File: src/rtl/cpu_clock_ctrl_if.sv
// cpu_clock_ctrl_if
// Control/status bundle between the debug front end (buttons, debug bus)
// and the CPU clock controller.
//   run_req/halt_req/step_req : state change requests
//   div_load/div_val/div_ack  : divide-ratio load and its one-cycle acknowledge
//   bp_en/bp_addr/pc          : PC breakpoint compare inputs
//   cpu_ce                    : one-cycle CPU clock-enable pulse
//   state/halted/cycle_cnt    : controller status
interface cpu_clock_ctrl_if;
  logic        run_req;
  logic        halt_req;
  logic        step_req;
  logic        div_load;
  logic [15:0] div_val;
  logic        div_ack;
  logic        bp_en;
  logic [31:0] bp_addr;
  logic [31:0] pc;
  logic        cpu_ce;
  logic [1:0]  state;
  logic        halted;
  logic [31:0] cycle_cnt;

  modport master (
    output run_req, halt_req, step_req, div_load, div_val, bp_en, bp_addr, pc,
    input  div_ack, cpu_ce, state, halted, cycle_cnt
  );

  modport slave (
    input  run_req, halt_req, step_req, div_load, div_val, bp_en, bp_addr, pc,
    output div_ack, cpu_ce, state, halted, cycle_cnt
  );
endinterface

File: src/rtl/cpu_clock_ctrl.sv
// cpu_clock_ctrl
// Run/step/halt controller producing a one-clk-cycle CPU clock enable at a
// programmable divide ratio, with single-step, halt and PC breakpoint.
// Ports:
//   clk  : board clock
//   rst  : asynchronous active-high reset
//   bus  : cpu_clock_ctrl_if.slave (requests, divider load, breakpoint,
//          cpu_ce and status outputs)
// state encoding: 0 HALT, 1 RUN, 2 STEP, 3 BRK.
module cpu_clock_ctrl #(
  parameter logic [15:0] DIV_DEFAULT  = 16'd5,
  parameter bit          RUN_ON_RESET = 1'b1
) (
  input  logic             clk,
  input  logic             rst,
  cpu_clock_ctrl_if.slave  bus
);

  typedef enum logic [1:0] {
    S_HALT = 2'd0,
    S_RUN  = 2'd1,
    S_STEP = 2'd2,
    S_BRK  = 2'd3
  } state_t;

  // A zero divide ratio behaves as 1 (enable every cycle).
  function automatic logic [15:0] clamp_div(input logic [15:0] v);
    return (v == 16'd0) ? 16'd1 : v;
  endfunction

  localparam logic [15:0] DIV_INIT  = clamp_div(DIV_DEFAULT);
  localparam state_t      RST_STATE = RUN_ON_RESET ? S_RUN : S_HALT;

  state_t      state_q, state_n;
  logic [15:0] cnt_q, cnt_n;
  logic [15:0] div_q, div_n;
  logic        skip_q, skip_n;
  logic        ce_q, ce_n;
  logic        ack_q;
  logic        halted_q;
  logic [31:0] cyc_q;

  logic at_top;
  logic bp_hit;

  assign at_top = (cnt_q == div_q - 16'd1);
  assign bp_hit = bus.bp_en && (bus.pc == bus.bp_addr) && !skip_q;

  always_comb begin
    state_n = state_q;
    cnt_n   = cnt_q;
    div_n   = div_q;
    skip_n  = skip_q;
    ce_n    = 1'b0;
    case (state_q)
      S_HALT, S_BRK: begin
        cnt_n = 16'd0;
        // halt_req outranks step/run, so it simply blocks them here.
        if (!bus.halt_req) begin
          if (bus.step_req) begin
            state_n = S_STEP;
            if (state_q == S_BRK) skip_n = 1'b1;
          end else if (bus.run_req) begin
            state_n = S_RUN;
            if (state_q == S_BRK) skip_n = 1'b1;
          end
        end
      end
      S_RUN, S_STEP: begin
        if (bus.halt_req) begin
          // Coincident fire is dropped: no pulse at or after the halt edge.
          state_n = S_HALT;
          cnt_n   = 16'd0;
        end else begin
          cnt_n = at_top ? 16'd0 : cnt_q + 16'd1;
          // A divider load on the fire edge suppresses that pulse.
          if (at_top && !bus.div_load) begin
            if (state_q == S_RUN && bp_hit) begin
              state_n = S_BRK;
              cnt_n   = 16'd0;
            end else begin
              // The skipped instruction has now executed (RUN or STEP),
              // so the breakpoint is re-armed.
              ce_n   = 1'b1;
              skip_n = 1'b0;
              if (state_q == S_STEP) state_n = S_HALT;
            end
          end
        end
      end
      default: ;
    endcase
    if (bus.div_load) begin
      div_n = clamp_div(bus.div_val);
      cnt_n = 16'd0;
    end
  end

  always_ff @(posedge clk or posedge rst) begin
    if (rst) begin
      state_q  <= RST_STATE;
      cnt_q    <= 16'd0;
      div_q    <= DIV_INIT;
      skip_q   <= 1'b0;
      ce_q     <= 1'b0;
      ack_q    <= 1'b0;
      halted_q <= !RUN_ON_RESET;
      cyc_q    <= 32'd0;
    end else begin
      state_q  <= state_n;
      cnt_q    <= cnt_n;
      div_q    <= div_n;
      skip_q   <= skip_n;
      ce_q     <= ce_n;
      ack_q    <= bus.div_load;
      halted_q <= (state_n == S_HALT) || (state_n == S_BRK);
      cyc_q    <= cyc_q + {31'd0, ce_n};
    end
  end

  assign bus.cpu_ce    = ce_q;
  assign bus.div_ack   = ack_q;
  assign bus.state     = state_q;
  assign bus.halted    = halted_q;
  assign bus.cycle_cnt = cyc_q;

endmodule

File: src/flat_wrapper.sv
// flat-port wrapper written by rule: the top's interface ports become plain ports
module cpu_clock_ctrl_flat 
#(
  parameter logic [15:0] DIV_DEFAULT  = 16'd5,
  parameter bit          RUN_ON_RESET = 1'b1
)
  (clk, rst, bus_run_req, bus_halt_req, bus_step_req, bus_div_load, bus_div_val, bus_bp_en, bus_bp_addr, bus_pc, bus_div_ack, bus_cpu_ce, bus_state, bus_halted, bus_cycle_cnt);
  cpu_clock_ctrl_if bus_i ();
  input  logic clk;
  input  logic rst;
  input wire logic [$bits(bus_i.run_req)-1:0] bus_run_req;
  input wire logic [$bits(bus_i.halt_req)-1:0] bus_halt_req;
  input wire logic [$bits(bus_i.step_req)-1:0] bus_step_req;
  input wire logic [$bits(bus_i.div_load)-1:0] bus_div_load;
  input wire logic [$bits(bus_i.div_val)-1:0] bus_div_val;
  input wire logic [$bits(bus_i.bp_en)-1:0] bus_bp_en;
  input wire logic [$bits(bus_i.bp_addr)-1:0] bus_bp_addr;
  input wire logic [$bits(bus_i.pc)-1:0] bus_pc;
  output wire logic [$bits(bus_i.div_ack)-1:0] bus_div_ack;
  output wire logic [$bits(bus_i.cpu_ce)-1:0] bus_cpu_ce;
  output wire logic [$bits(bus_i.state)-1:0] bus_state;
  output wire logic [$bits(bus_i.halted)-1:0] bus_halted;
  output wire logic [$bits(bus_i.cycle_cnt)-1:0] bus_cycle_cnt;
  assign bus_i.run_req = bus_run_req;
  assign bus_i.halt_req = bus_halt_req;
  assign bus_i.step_req = bus_step_req;
  assign bus_i.div_load = bus_div_load;
  assign bus_i.div_val = bus_div_val;
  assign bus_i.bp_en = bus_bp_en;
  assign bus_i.bp_addr = bus_bp_addr;
  assign bus_i.pc = bus_pc;
  assign bus_div_ack = bus_i.div_ack;
  assign bus_cpu_ce = bus_i.cpu_ce;
  assign bus_state = bus_i.state;
  assign bus_halted = bus_i.halted;
  assign bus_cycle_cnt = bus_i.cycle_cnt;
  cpu_clock_ctrl #(.DIV_DEFAULT(DIV_DEFAULT), .RUN_ON_RESET(RUN_ON_RESET)) u_core (.clk(clk), .rst(rst), .bus(bus_i));
endmodule
File: config.mk
export PLATFORM = ihp-sg13g2
export DESIGN_NAME = cpu_clock_ctrl_flat
export DESIGN_NICKNAME = d
export VERILOG_FILES = /design/src/rtl/cpu_clock_ctrl_if.sv /design/src/rtl/cpu_clock_ctrl.sv /design/src/flat_wrapper.sv
export SDC_FILE = /design/constraint.sdc
export NUM_CORES = 1
export LEC_CHECK = 0
export ABC_AREA = 1
export BUFFER_PORTS_ARGS = -buffer_cell sg13g2_buf_4
export CAP_MARGIN = 20
export CORE_MARGIN = 17
export CORE_UTILIZATION = 59
export DETAILED_ROUTE_END_ITERATION = 10
export GPL_ROUTABILITY_DRIVEN = 0
export PLACE_DENSITY = 0.85
export SLEW_MARGIN = 20
export SYNTH_ARGS = -nofsm -noshare
export SYNTH_HDL_FRONTEND = slang
export SYNTH_SLANG_ARGS = --single-unit
File: constraint.sdc
create_clock -name clk -period 5.2 [get_ports clk]
set_input_delay 0.52 -clock clk [delete_from_list [all_inputs] [get_ports clk]]
set_output_delay 0.52 -clock clk [all_outputs]
set_load 0.1 [all_outputs]
Word-level counts from Yosys, hierarchy flattened
Cells that the tools add are included.
{ "classes": {"mux": 27, "n_shift": 0, "reduce_logical": 13, "addsub": 3, "eq_ne": 11, "n_bitwise": 0, "n_div": 0, "mul": 0, "order_cmp": 0} }
{ "op_table": {"columns": ["op", "n"], "rows": [
  ["two-way mux 16 bit", 6],
  ["adder 32 x 1 -> 32 bit", 1],
  ["== test 32 bit", 1],
  ["case mux 16 bit (2 select lines)", 1],
  ["adder 16 x 1 -> 16 bit, second input constant", 1],
  ["== test 16 bit", 1],
  ["zero test 16 bit", 1],
  ["subtractor 16 x 1 -> 16 bit, second input constant", 1],
  ["two-way mux 2 bit", 7],
  ["two-way mux 1 bit", 11],
  ["== test 2 bit, second input constant", 3],
  ["inequality test 2 bit, second input constant", 3],
  ["AND reduction 5 bit", 1],
  ["logical AND 1 bit", 4],
  ["zero test 2 bit", 2],
  ["case mux 2 bit (2 select lines)", 1],
  ["OR reduction 2 bit", 2],
  ["inequality test 3 bit, second input constant", 1],
  ["== test 2 x 1 -> 1 bit, second input constant", 1],
  ["zero test 1 bit", 2],
  ["inequality test 2 x 1 -> 1 bit, second input constant", 1],
  ["case mux 1 bit (2 select lines)", 1],
  ["logical OR 1 bit", 1]
]} }
{ "word_totals": {"reg_bits": 70, "latch_bits": 0, "in_bits": 87, "elab_cells": 62, "ramBits": 0, "output_inout_bits": 37, "rom_bits": 0, "n_memories": 0} }

Depth between registers and ports, before layout
Gate-level depths: netlist of run 1.
{ "logic_depth": {"ltp_word": 10, "ltp_mapped": 26, "ltp_nobuf": 25} }

Worst setup path after synthesis of run 1
Ideal clock, no wire load.
{ "synth_path": {"path_kind": "register to register", "start": "register u_core.div_q[1]", "end": "register u_core.cyc_q[28], in the netlist u_core.bus.cycle_cnt[28]", "path_stages_with_launch": 22, "arrival_time_ps": 2416, "period_less_slack_ps": 2554, "t_required_ps": 5062, "setup_ps": 138, "slack_ps": 2646, "n_path_buf": 1, "cell_sequence": "dfrbpq_1 inv_4 nand3_1 nor3_2 nand4_1 nor2_1 nand3_1 nand2_1 nand2_1 nand2_1 nor2b_2 nand3_1 nor2_1 nand4_1 nor3_2 nand3_1 buf_4 nor3_2 nand3_1 nor3_2 nand2_1 xnor2_1"} }
{ "synth_via": {"elab_chain_len": 7} }
{ "synth_rtl": {"columns": ["item", "line", "rtl"], "rows": [
  ["start, declared", "cpu_clock_ctrl.sv:36", "logic [15:0] div_q, div_n;"],
  ["start signal, assigned", "cpu_clock_ctrl.sv:112", "div_q <= div_n;"],
  ["subtractor 16 x 1 -> 16 bit", "cpu_clock_ctrl.sv:46", "assign at_top = (cnt_q == div_q - 16'd1);"],
  ["== test 16 bit", "cpu_clock_ctrl.sv:46", null],
  ["logical AND 1 bit", "cpu_clock_ctrl.sv:77", "if (at_top && !bus.div_load) begin"],
  ["two-way mux 1 bit", "cpu_clock_ctrl.sv:77", null],
  ["two-way mux 1 bit", "cpu_clock_ctrl.sv:70", "if (bus.halt_req) begin"],
  ["two-way mux 1 bit", "cpu_clock_ctrl.sv:55", "case (state_q)"],
  ["adder 32 x 1 -> 32 bit", "cpu_clock_ctrl.sv:117", "cyc_q <= cyc_q + {31'd0, ce_n};"],
  ["end signal, assigned", "cpu_clock_ctrl.sv:117", null],
  ["end, declared", "cpu_clock_ctrl.sv:41", "logic [31:0] cyc_q;"]
]} }
No other way between the ends.
A chain may end at the register's enable or synchronous reset.

Worst setup path in the final report of run 1
{ "layout_path": {"start": "register u_core.div_q[1]", "end": "register u_core.cyc_q[29], in the netlist u_core.bus.cycle_cnt[29]"} }
The elaborated chain is that of the path after synthesis.

==> impl_metrics.ini, run 1 <==
[status]
status = finished with violations
violations = fanout limit

[clock_tree]
cts_buffer_depth = 2
cts_tree = done
cts_setup_buffers = 0
clk_pin_slew_ns = 0.03
h-tree-depth = 4
clock-sinks = 70
cts_root_buffer = buf_4
cts_hold_buf = 0
cts_resized = 0
clk_latency_ns = 0.33
numCtsBuffers = 17

[critical_path]
cp-end-kind = flip-flop
timing.reg2reg.setup_slack_ns = 2.01
crit_slowest_cell = nand3_1
path_cells = inv_4, nand3_1, nor3_2, nand4_1, nor3_2, nand4_1, nand2_1, nand2_1, nand2_1, nand2_1, nor2_1, nand4_1, nor3_2, nand3_1, nor3_2, nand3_1, nor2_1, nand2_1, nor3_2, a21oi_1
startpoint_type = flip-flop
cp.required_ns = 5.41
timing.rr.start = u_core.div_q[1]$_DFFE_PP0P_
critical_path_class = flip-flop to flip-flop
slowest_delay_ns = 0.26
worst_ep_arrival_time_ns = 3.40
r2r_end = u_core.bus.cycle_cnt[29]$_DFF_PP0_
ff2ff_path_depth = 20
crit_path_max_fanout = 5

[timing]
period_share_pct = 61.4
setup_viol = 0
rsz0062_at_grt = no
setup-tns-final_ns = 0
fin_ws_ns = 2.01
final_hold_viol_count = 0
slew_headroom_pct = 90.0
min_period_ns = 3.19
max_freq_ghz = 0.313
final_max_slew_viol_count = 0
tightest_slew_ns = 0.250
drv_fanout = 1
finClkSkew_ns = 0.00423

[route]
first_pass_iters = 4
dr.max_layer_used = Metal4
drtAntennaViolNets = 0
routedLengthmetal2_um = 9810
via_per_inst = 5.89
avgRoutedWirePerCell_um = 23.7
first_iter_violations = 291
num_vias = 4479
wl_metal3_um = 7200
dr_wl_metal4_um = 991
drcViolationCount = 0
totalWireLength_um = 18000

[min_path]
hold_depth = 2
hold_path.class = flip-flop to flip-flop
holdPathEnd = u_core.bus.cycle_cnt[16]$_DFF_PP0_
min-delay-start = u_core.bus.cycle_cnt[16]$_DFF_PP0_

[cells_and_area]
antennaDiodeCount = 0
layout-drive-gt1-share_pct = 19.7
syn_to_final_growth_pct = 29.1
nets = 840
instances_no_fill = 761

[die]
die_x_um = 150
rows = 30
taps = 0
die_y_um = 150
die_area_sq_um = 22500
ioPinCount = 124
start_util_pct = 60.6
coreArea_sq_um = 13100

[placement]
port_buffers = 123
dp_cells = 734
hpwl_um = 14900
pre_cts_ws_ns = 2.13

[logic_synthesis]
avgSynthCellArea_sq_um = 13.2
netlist_area_sq_um = 7920
syn_nets = 687
postSynthCellCount = 600
ys_ff_latch = 70
synth.distinct_cells = 27
synth_warnings = 1
yosysSeqAreaShare_pct = 43.3

[grt]
grt_pass1_vias = 4647
antenna_found_initial = 0
grt_pass1_wl_um = 29700
grt_overflow_total = 0
track_usage_pct = 11.5
grt_max_degree = 17

[power_and_ir_drop]
ir_drop_v = 0.00193
power.leakage_nw = 243
p_per_area_nw_per_um2 = 135

[run]
cap_violations = 0
cells in the mapped netlist, drive strengths merged:
master  count  area share, %
a21oi      14            1.6
a22oi       5           0.69
and2        4           0.46
and3        2           0.32
and4        1           0.18
buf         6           0.64
dfrbpq     70             43
inv       103            7.1
mux2        1           0.23
nand2     108            9.9
nand2b      4           0.46
nand3      35            4.0
nand3b      4           0.64
nand4      27            3.7
nor2       90            8.3
nor2b      13            1.5
nor3       35            4.6
nor4       16            2.2
o21ai      19            2.2
xnor2      25            4.6
xor2       18            3.3
layout make-up:
type | count | area (sq um)
inverter | 103 | 566
clock buffer | 17 | 392
timing repair buffer | 140 | 1910
clock inverter | 10 | 54.4
multi-input combinational | 421 | 3870
sequential | 70 | 3430
fill | 600 | 2840
placed cells by master, fill, tap and decap left out, types with 2 or more instances in the layout:
cell type,n
nor3_1,29
inv_1,112
dfrbpq_1,70
buf_1,17
xnor2_1,25
nand2_1,107
nand3_1,35
nor4_1,16
and2_1,4
nor3_2,6
nor2b_1,12
nand4_1,27
nand2b_1,4
nand3b_1,4
buf_8,16
and3_1,2
a21oi_1,14
buf_4,124
o21ai_1,19
nor2_1,89
xor2_1,18
a22oi_1,5
metal layers:
| metal | vias up | global-route usage [%] |
|---|---|---|
| Metal2 | 2021 | 31.0 |
| Metal4 | 0 | 0.883 |
| Metal5 | - | 0 |
| Metal3 | 154 | 15.9 |
| Metal1 | 2304 | - |
critical path: cells and delay by family (launching register included):
family / cells / cell delay, ns
and+or+nand+nor: 18 / 2.75
DFF: 1 / 0.23
buffers and inverters: 1 / 0.04
AOI/OAI and AO/OA: 1 / 0.04
where the power goes:
part	internal (mW)	switching [mW]
combinational	0.0875	0.134
clock	0.237	0.155
sequential	0.754	0.0150
total	1.08	0.304
kinds of logic after synthesis:
family / Yosys count / synth area share (%)
multiplexers: 1 / 0.229
AO/OA/AOI/OAI: 38 / 4.47
flip-flops: 70 / 43.3
AND/OR/NAND/NOR: 339 / 36.3
buffers and inverters: 109 / 7.79
XOR/XNOR: 43 / 7.88
per-stage QoR:
step	util, %	hold WS (ns)	area (sq um)	total power, mW
floorplan	-	0.273	7920	0.909
global placement	74.8	0.282	9780	0.987
detailed placement	74.8	0.294	9780	0.994
CTS	78.3	0.304	10200	1.38
global route	78.3	0.312	10200	1.43
finish	78.3	0.300	10200	1.38
worst max path at each step:
stage / depth (start not counted) / from / slack (ns) / endpoint
2_1_floorplan: 21 / u_core.div_q[1]$_DFFE_PP0P_ / 2.65 / u_core.bus.cycle_cnt[28]$_DFF_PP0_
3_3_place_gp: 20 / u_core.div_q[1]$_DFFE_PP0P_ / 2.29 / u_core.bus.cycle_cnt[28]$_DFF_PP0_
3_5_place_dp: 20 / u_core.div_q[1]$_DFFE_PP0P_ / 2.13 / u_core.bus.cycle_cnt[29]$_DFF_PP0_
4_1_cts: 20 / u_core.div_q[1]$_DFFE_PP0P_ / 2.06 / u_core.bus.cycle_cnt[29]$_DFF_PP0_
5_1_grt: 20 / u_core.div_q[1]$_DFFE_PP0P_ / 1.54 / u_core.bus.cycle_cnt[29]$_DFF_PP0_
6_report: 20 / u_core.div_q[1]$_DFFE_PP0P_ / 2.01 / u_core.bus.cycle_cnt[29]$_DFF_PP0_
sequential cells by signal, indices dropped and copies added (netlist names):
name,flops
u_core.bus.cycle_cnt,32
u_core.cnt_q,16
u_core.div_q,16
u_core.bus.state,2
u_core.bus.cpu_ce,1
u_core.bus.div_ack,1
u_core.bus.halted,1
u_core.skip_q,1
Power figures use the tool's default switching activity.
==> inputs of run 2 (changes only) <==
--- a/config.mk
+++ b/config.mk
@@ -5,14 +5,14 @@
 export SDC_FILE = /design/constraint.sdc
 export NUM_CORES = 1
 export LEC_CHECK = 0
-export ABC_AREA = 1
+export ABC_AREA = 0
 export BUFFER_PORTS_ARGS = -buffer_cell sg13g2_buf_4
 export CAP_MARGIN = 20
 export CORE_MARGIN = 17
-export CORE_UTILIZATION = 59
+export CORE_UTILIZATION = 54
 export DETAILED_ROUTE_END_ITERATION = 10
 export GPL_ROUTABILITY_DRIVEN = 0
-export PLACE_DENSITY = 0.85
+export PLACE_DENSITY = 0.79
 export SLEW_MARGIN = 20
 export SYNTH_ARGS = -nofsm -noshare
 export SYNTH_HDL_FRONTEND = slang
==> constraint.sdc (replaced) <==
create_clock -name clk -period 3.1 [get_ports clk]
set_input_delay 0.31 -clock clk [delete_from_list [all_inputs] [get_ports clk]]
set_output_delay 0.31 -clock clk [all_outputs]
set_load 0.1 [all_outputs]
==> run 2 against run 1 <==
  * The flow still finishes with violations (fanout limit)
  * Worst setup slack worse by 1.0 ns
  * Largest power group unchanged
  * First-iteration DRC count fell by 51%
  * Critical endpoint is now u_core.bus.cycle_cnt[10]$_DFF_PP0_
  * Register-to-register slack lost 1.0 ns
  * Highest routed layer unchanged
  * Utilization down 6.8 points
  * Critical path depth down 11
==> impl_metrics.ini, run 2 <==
[min_path]
hold_depth = 1
min-delay-start = bus_div_load
hold_path.class = input pin to flip-flop
holdPathEnd = u_core.bus.div_ack$_DFF_PP0_

[die]
die_y_um = 151
coreArea_sq_um = 13200
taps = 0
die_area_sq_um = 22700
rows = 30
die_x_um = 151
start_util_pct = 55.9
ioPinCount = 124

[status]
violations = fanout limit
status = finished with violations

[grt]
track_usage_pct = 8.99
grt_pass1_vias = 3460
grt_pass1_wl_um = 23000
grt_overflow_total = 0
grt_max_degree = 17
antenna_found_initial = 0

[critical_path]
crit_path_max_fanout = 8
timing.rr.start = u_core.div_q[0]$_DFFE_PP1P_
critical_path_class = flip-flop to flip-flop
ff2ff_path_depth = 9
cp-end-kind = flip-flop
r2r_end = u_core.bus.cycle_cnt[10]$_DFF_PP0_
timing.reg2reg.setup_slack_ns = 0.99
worst_ep_arrival_time_ns = 2.32
cp.required_ns = 3.31
startpoint_type = flip-flop

[timing]
setup-tns-final_ns = 0
setup_viol = 0
max_freq_ghz = 0.475
slew_headroom_pct = 87.1
min_period_ns = 2.11
period_share_pct = 68.0
drv_fanout = 1
final_hold_viol_count = 0
tightest_slew_ns = 0.325
final_max_slew_viol_count = 0
rsz0062_at_grt = no
finClkSkew_ns = 0.00362
whs_ns = 0.113

[logic_synthesis]
ys_ff_latch = 70
postSynthCellCount = 409
synth_warnings = 1
avgSynthCellArea_sq_um = 18.0
yosysSeqAreaShare_pct = 46.5
synth_top_area_cell = dfrbpq_1
syn_nets = 496
yosysMostFrequentCell = dfrbpq_1
ys_top_cells_by_count = dfrbpq_1, xnor2_1, nor2_1
yosys-top-cells-area = dfrbpq_1, xnor2_1, mux2_1, xor2_1, nand4_1
ys.flop_type = dfrbpq_1
synth_top_area_share_pct = 46.5
netlist_area_sq_um = 7370
synth.distinct_cells = 30

[clock_tree]
h-tree-depth = 4
clock-sinks = 70
cts_root_buffer = buf_4
numCtsBuffers = 17
cts_tree = done
cts_buffer_depth = 2
clk_latency_ns = 0.33
cts_setup_buffers = 0
cts_hold_buf = 0
clk_pin_slew_ns = 0.03
cts_resized = 0

[placement]
port_buffers = 123
dp_cells = 528
hpwl_um = 11900

[route]
routedLengthmetal2_um = 8810
dr_wl_metal4_um = 228
num_vias = 3341
via_per_inst = 6.02
drcViolationCount = 0
first_pass_iters = 4
totalWireLength_um = 14500
dr.max_layer_used = Metal4
drtAntennaViolNets = 0
avgRoutedWirePerCell_um = 26.1
wl_metal3_um = 5420
first_iter_violations = 142

[cells_and_area]
instances_no_fill = 555
layout-drive-gt1-share_pct = 25.9
nets = 634
layout_common_cells = buf_4, dfrbpq_1, xnor2_1, nor2_1
antennaDiodeCount = 0
largest_reg_flops = 32
layout.cells.most_common = buf_4
syn_to_final_growth_pct = 27.8

[power_and_ir_drop]
p_per_area_nw_per_um2 = 233
ir_drop_v = 0.00254
sw_frac_of_total_pct = 18.4
power.leakage_nw = 309
seqPwrFrac_pct = 58.7
internal-power_mw = 1.79
pwr-share-comb_pct = 11.9
pwr-share-clk_pct = 29.4
power.switching_mw = 0.402

[run]
cap_violations = 0
[run 2: cell type report]
cell class / count / area, sq um
clock buffers: 17 / 392
inverters: 11 / 59.9
clock inverters: 10 / 54.4
repair buffers: 141 / 1920
flip-flops and latches: 70 / 3430
multi-input cells: 306 / 3560
fillers: 586 / 3760
[run 2: logic make-up (layout without fill, tap and decap cells)]
group                     Yosys count  count (layout)  synth area share [%]
and+or+nand+nor                   169             169                  21.7
xor gates and xnor gates           88              88                  17.3
DFF                                70              70                  46.5
buffers and inverters              33             179                  5.12
AOI/OAI and AO/OA                  27              27                  3.86
muxes                              22              22                  5.42
[run 2: worst max-delay path by stage]
stage | startpoint | end
floorplan | u_core.bus.cycle_cnt[5]$_DFF_PP0_ | u_core.bus.cycle_cnt[30]$_DFF_PP0_
global placement | u_core.div_q[1]$_DFFE_PP0P_ | u_core.bus.cycle_cnt[6]$_DFF_PP0_
detailed placement | u_core.div_q[2]$_DFFE_PP1P_ | u_core.bus.cycle_cnt[10]$_DFF_PP0_
CTS | u_core.div_q[1]$_DFFE_PP0P_ | u_core.bus.cycle_cnt[10]$_DFF_PP0_
global route | u_core.div_q[1]$_DFFE_PP0P_ | u_core.bus.cycle_cnt[10]$_DFF_PP0_
finish | u_core.div_q[0]$_DFFE_PP1P_ | u_core.bus.cycle_cnt[10]$_DFF_PP0_
[run 2: metrics by stage]
| step | worst slack, ns | utilization, % | cell area, sq um | power, mW |
|---|---|---|---|---|
| 2_1_floorplan | 1.06 | - | 7370 | 1.45 |
| 3_3_place_gp | 1.14 | 68.1 | 8970 | 1.55 |
| 3_5_place_dp | 1.02 | 68.1 | 8970 | 1.56 |
| 4_1_cts | 1.03 | 71.5 | 9410 | 2.20 |
| 5_1_grt | 0.815 | 71.5 | 9410 | 2.27 |
| 6_report | 0.993 | 71.5 | 9410 | 2.19 |
[run 2: layer usage]
layer	global-route usage, %	vias to the layer above
Metal5	0	-
Metal4	0.0204	0
Metal3	12.3	76
Metal2	25.2	1516
Metal1	-	1749
[run 2: power by group through the flow]
stage	combinational, mW	clock (mW)	sequential, mW
final	0.260	0.644	1.29
after detailed placement	0.260	0	1.30
after floorplan	0.124	0	1.32
after CTS	0.261	0.654	1.29
after global routing	0.282	0.699	1.29
after global placement	0.252	0	1.30
[run 2: worst max-delay path: stages (launching register included)]
cell and delay, ns:
dfrbpq_1 0.23, nand2b_1 0.20, nor4_1 0.22, mux2_1 0.22, a22oi_1 0.08, and4_1 0.25
and4_1 0.27, buf_1 0.20, nand4_1 0.19, xnor2_1 0.13
==> inputs of run 3 (changes only) <==
--- a/config.mk
+++ b/config.mk
@@ -9,10 +9,10 @@
 export BUFFER_PORTS_ARGS = -buffer_cell sg13g2_buf_4
 export CAP_MARGIN = 20
 export CORE_MARGIN = 17
-export CORE_UTILIZATION = 54
+export CORE_UTILIZATION = 49
 export DETAILED_ROUTE_END_ITERATION = 10
 export GPL_ROUTABILITY_DRIVEN = 0
-export PLACE_DENSITY = 0.79
+export PLACE_DENSITY = 0.76
 export SLEW_MARGIN = 20
 export SYNTH_ARGS = -nofsm -noshare
 export SYNTH_HDL_FRONTEND = slang
==> constraint.sdc (replaced) <==
create_clock -name clk -period 1.7 [get_ports clk]
set_input_delay 0.17 -clock clk [delete_from_list [all_inputs] [get_ports clk]]
set_output_delay 0.17 -clock clk [all_outputs]
set_load 0.1 [all_outputs]
==> run 3 against run 2 <==
  * Critical path type unchanged
  * The run ends with fanout limit, setup timing unresolved
  * Routed wire length increased by 3.7%
  * Highest routed layer unchanged
  * Combinational power increased by 99%
  * Largest power group unchanged
  * Cell count increased by 8.6%
  * Utilization decreased by 2.3 points
==> impl_metrics.ini, run 3 (synthesis gave the netlist of run 2 again) <==
[cells_and_area]
layout.cells.most_common = buf_4
layout_common_cells = buf_4, xnor2_1, dfrbpq_1, buf_1, nor2_1
layout-drive-gt1-share_pct = 27.5
regArea_sq_um = 3440
fillers = 636
nets = 682
largest_reg_flops = 32
antennaDiodeCount = 0
utilization_pct = 69.2
multiInputGateArea_sq_um = 3620
syn_to_final_growth_pct = 34.2

[grt]
grt_pass1_vias = 3518
grt_max_degree = 17
grt_pass1_wl_um = 23400
track_usage_pct = 8.51
grt_overflow_total = 0
antenna_found_initial = 0

[power_and_ir_drop]
power.leakage_nw = 359
p_per_area_nw_per_um2 = 409
ir_drop_v = 0.00922
finalPower_mw = 4.04

[placement]
port_buffers = 123
hpwl_um = 12100
pre_cts_ws_ns = -0.0677

[critical_path]
r2r_end = u_core.bus.halted$_DFF_PP0_
crit_path_start = u_core.div_q[0]$_DFFE_PP1P_
startpoint_type = flip-flop
cp.depth = 13
cp.required_ns = 1.90
cpMostUsedCell = buf_1
cp-end-kind = flip-flop
worst_ep_arrival_time_ns = 1.95
crit_end = u_core.bus.halted$_DFF_PP0_
crit_slowest_cell = dfrbpq_2
critical_path_class = flip-flop to flip-flop
timing.rr.start = u_core.div_q[0]$_DFFE_PP1P_
ff2ff_path_depth = 13
timing.reg2reg.setup_slack_ns = -0.05
slowest_delay_ns = 0.19
crit_family = simple AND/OR/NAND/NOR gates
path_cells = buf_1, buf_1, or3_1, a221oi_1, a221oi_1, nor2_1, and4_1, buf_2, buf_1, nand3b_1, buf_4, mux2_1, nor3_2
cp_num_buf_inv = 5
crit_path_max_fanout = 4

[route]
first_iter_violations = 156
avgRoutedWirePerCell_um = 24.9
drcViolationCount = 0
first_pass_iters = 4
dr.max_layer_used = Metal4
dr_wl_metal4_um = 240
wl_metal3_um = 5910
routedLengthmetal2_um = 8850
totalWireLength_um = 15000
num_vias = 3423
via_per_inst = 5.68
drtAntennaViolNets = 0

[clock_tree]
clock-sinks = 70
numCtsBuffers = 17
cts_buffer_depth = 2
cts_root_buffer = buf_4
h-tree-depth = 4
cts_tree = done
clk_latency_ns = 0.34
clk_pin_slew_ns = 0.03

[timing]
max_freq_ghz = 0.571
final_max_slew_viol_count = 0
fin_ws_ns = -0.0509
slew_headroom_pct = 90.6
finClkSkew_ns = 0.00589
whs_ns = 0.0293
min_period_ns = 1.75
rsz0062_at_grt = yes
period_share_pct = 103
setup_viol = 7
drv_fanout = 1
final_hold_viol_count = 0
tightest_slew_ns = 0.237
setup-tns-final_ns = -0.168

[die]
start_util_pct = 51.6
rows = 31
coreArea_sq_um = 14300
die_y_um = 157
taps = 0
die_area_sq_um = 24500
ioPinCount = 124
die_x_um = 157

[status]
violations = fanout limit, setup timing
status = finished with violations

[min_path]
hold_path.class = input pin to flip-flop

[run]
cap_violations = 0
[run 3: worst min path at each step]
stage,cells after the start,start,to
after floorplan,0,bus_div_load,u_core.bus.div_ack$_DFF_PP0_
after detailed placement,1,bus_div_load,u_core.bus.div_ack$_DFF_PP0_
after global routing,2,bus_div_val[12],u_core.div_q[12]$_DFFE_PP0P_
after CTS,2,bus_div_val[13],u_core.div_q[13]$_DFFE_PP0P_
final,2,bus_div_val[3],u_core.div_q[3]$_DFFE_PP0P_
after global placement,1,u_core.bus.cycle_cnt[31]$_DFF_PP0_,u_core.bus.cycle_cnt[31]$_DFF_PP0_
[run 3: area by class of cell]
| type | instances | share of cell area (%) |
|---|---|---|
| Multi-Input combinational cell | 306 | 36.6 |
| Sequential cell | 70 | 34.8 |
| Timing Repair Buffer | 189 | 23.5 |
| Clock buffer | 17 | 3.96 |
| Inverter | 11 | 0.606 |
| Clock inverter | 10 | 0.551 |
[run 3: metrics by stage]
stage | std cells | instance area [sq um]
4_1_cts | 591 | 9730
5_1_grt | 603 | 9880
6_report | 603 | 9880
2_1_floorplan | 409 | 7390
3_3_place_gp | 560 | 9240
3_5_place_dp | 560 | 9240
[run 3: timing repair]
action / CTS / global route
setup endpoints to repair: 13 / 46
setup buffers: 3 / 11
gates resized for setup: 3 / 13
hold buffers: 1 / 2
hold endpoints to repair: 1 / 2
pin swaps: 2 / 11
[run 3: layer usage]
metal | global-route usage [%] | vias to the layer above
Metal5 | 0 | -
Metal4 | 0 | 0
Metal3 | 12.6 | 41
Metal2 | 22.6 | 1535
Metal1 | - | 1847
[run 3: worst register-to-register path, delay by kind of cell, from the launching register on]
kind	cells	stage delay (ns)
compound gates	2	0.23
buf+inv	5	0.43
flops	1	0.19
mux	1	0.14
simple gates	5	0.61
[run 3: power breakdown]
part	internal [mW]	switching [mW]	total, mW
sequential	2.30	0.0341	2.33
combinational	0.257	0.261	0.518
clock	0.727	0.464	1.19
total	3.28	0.759	4.04
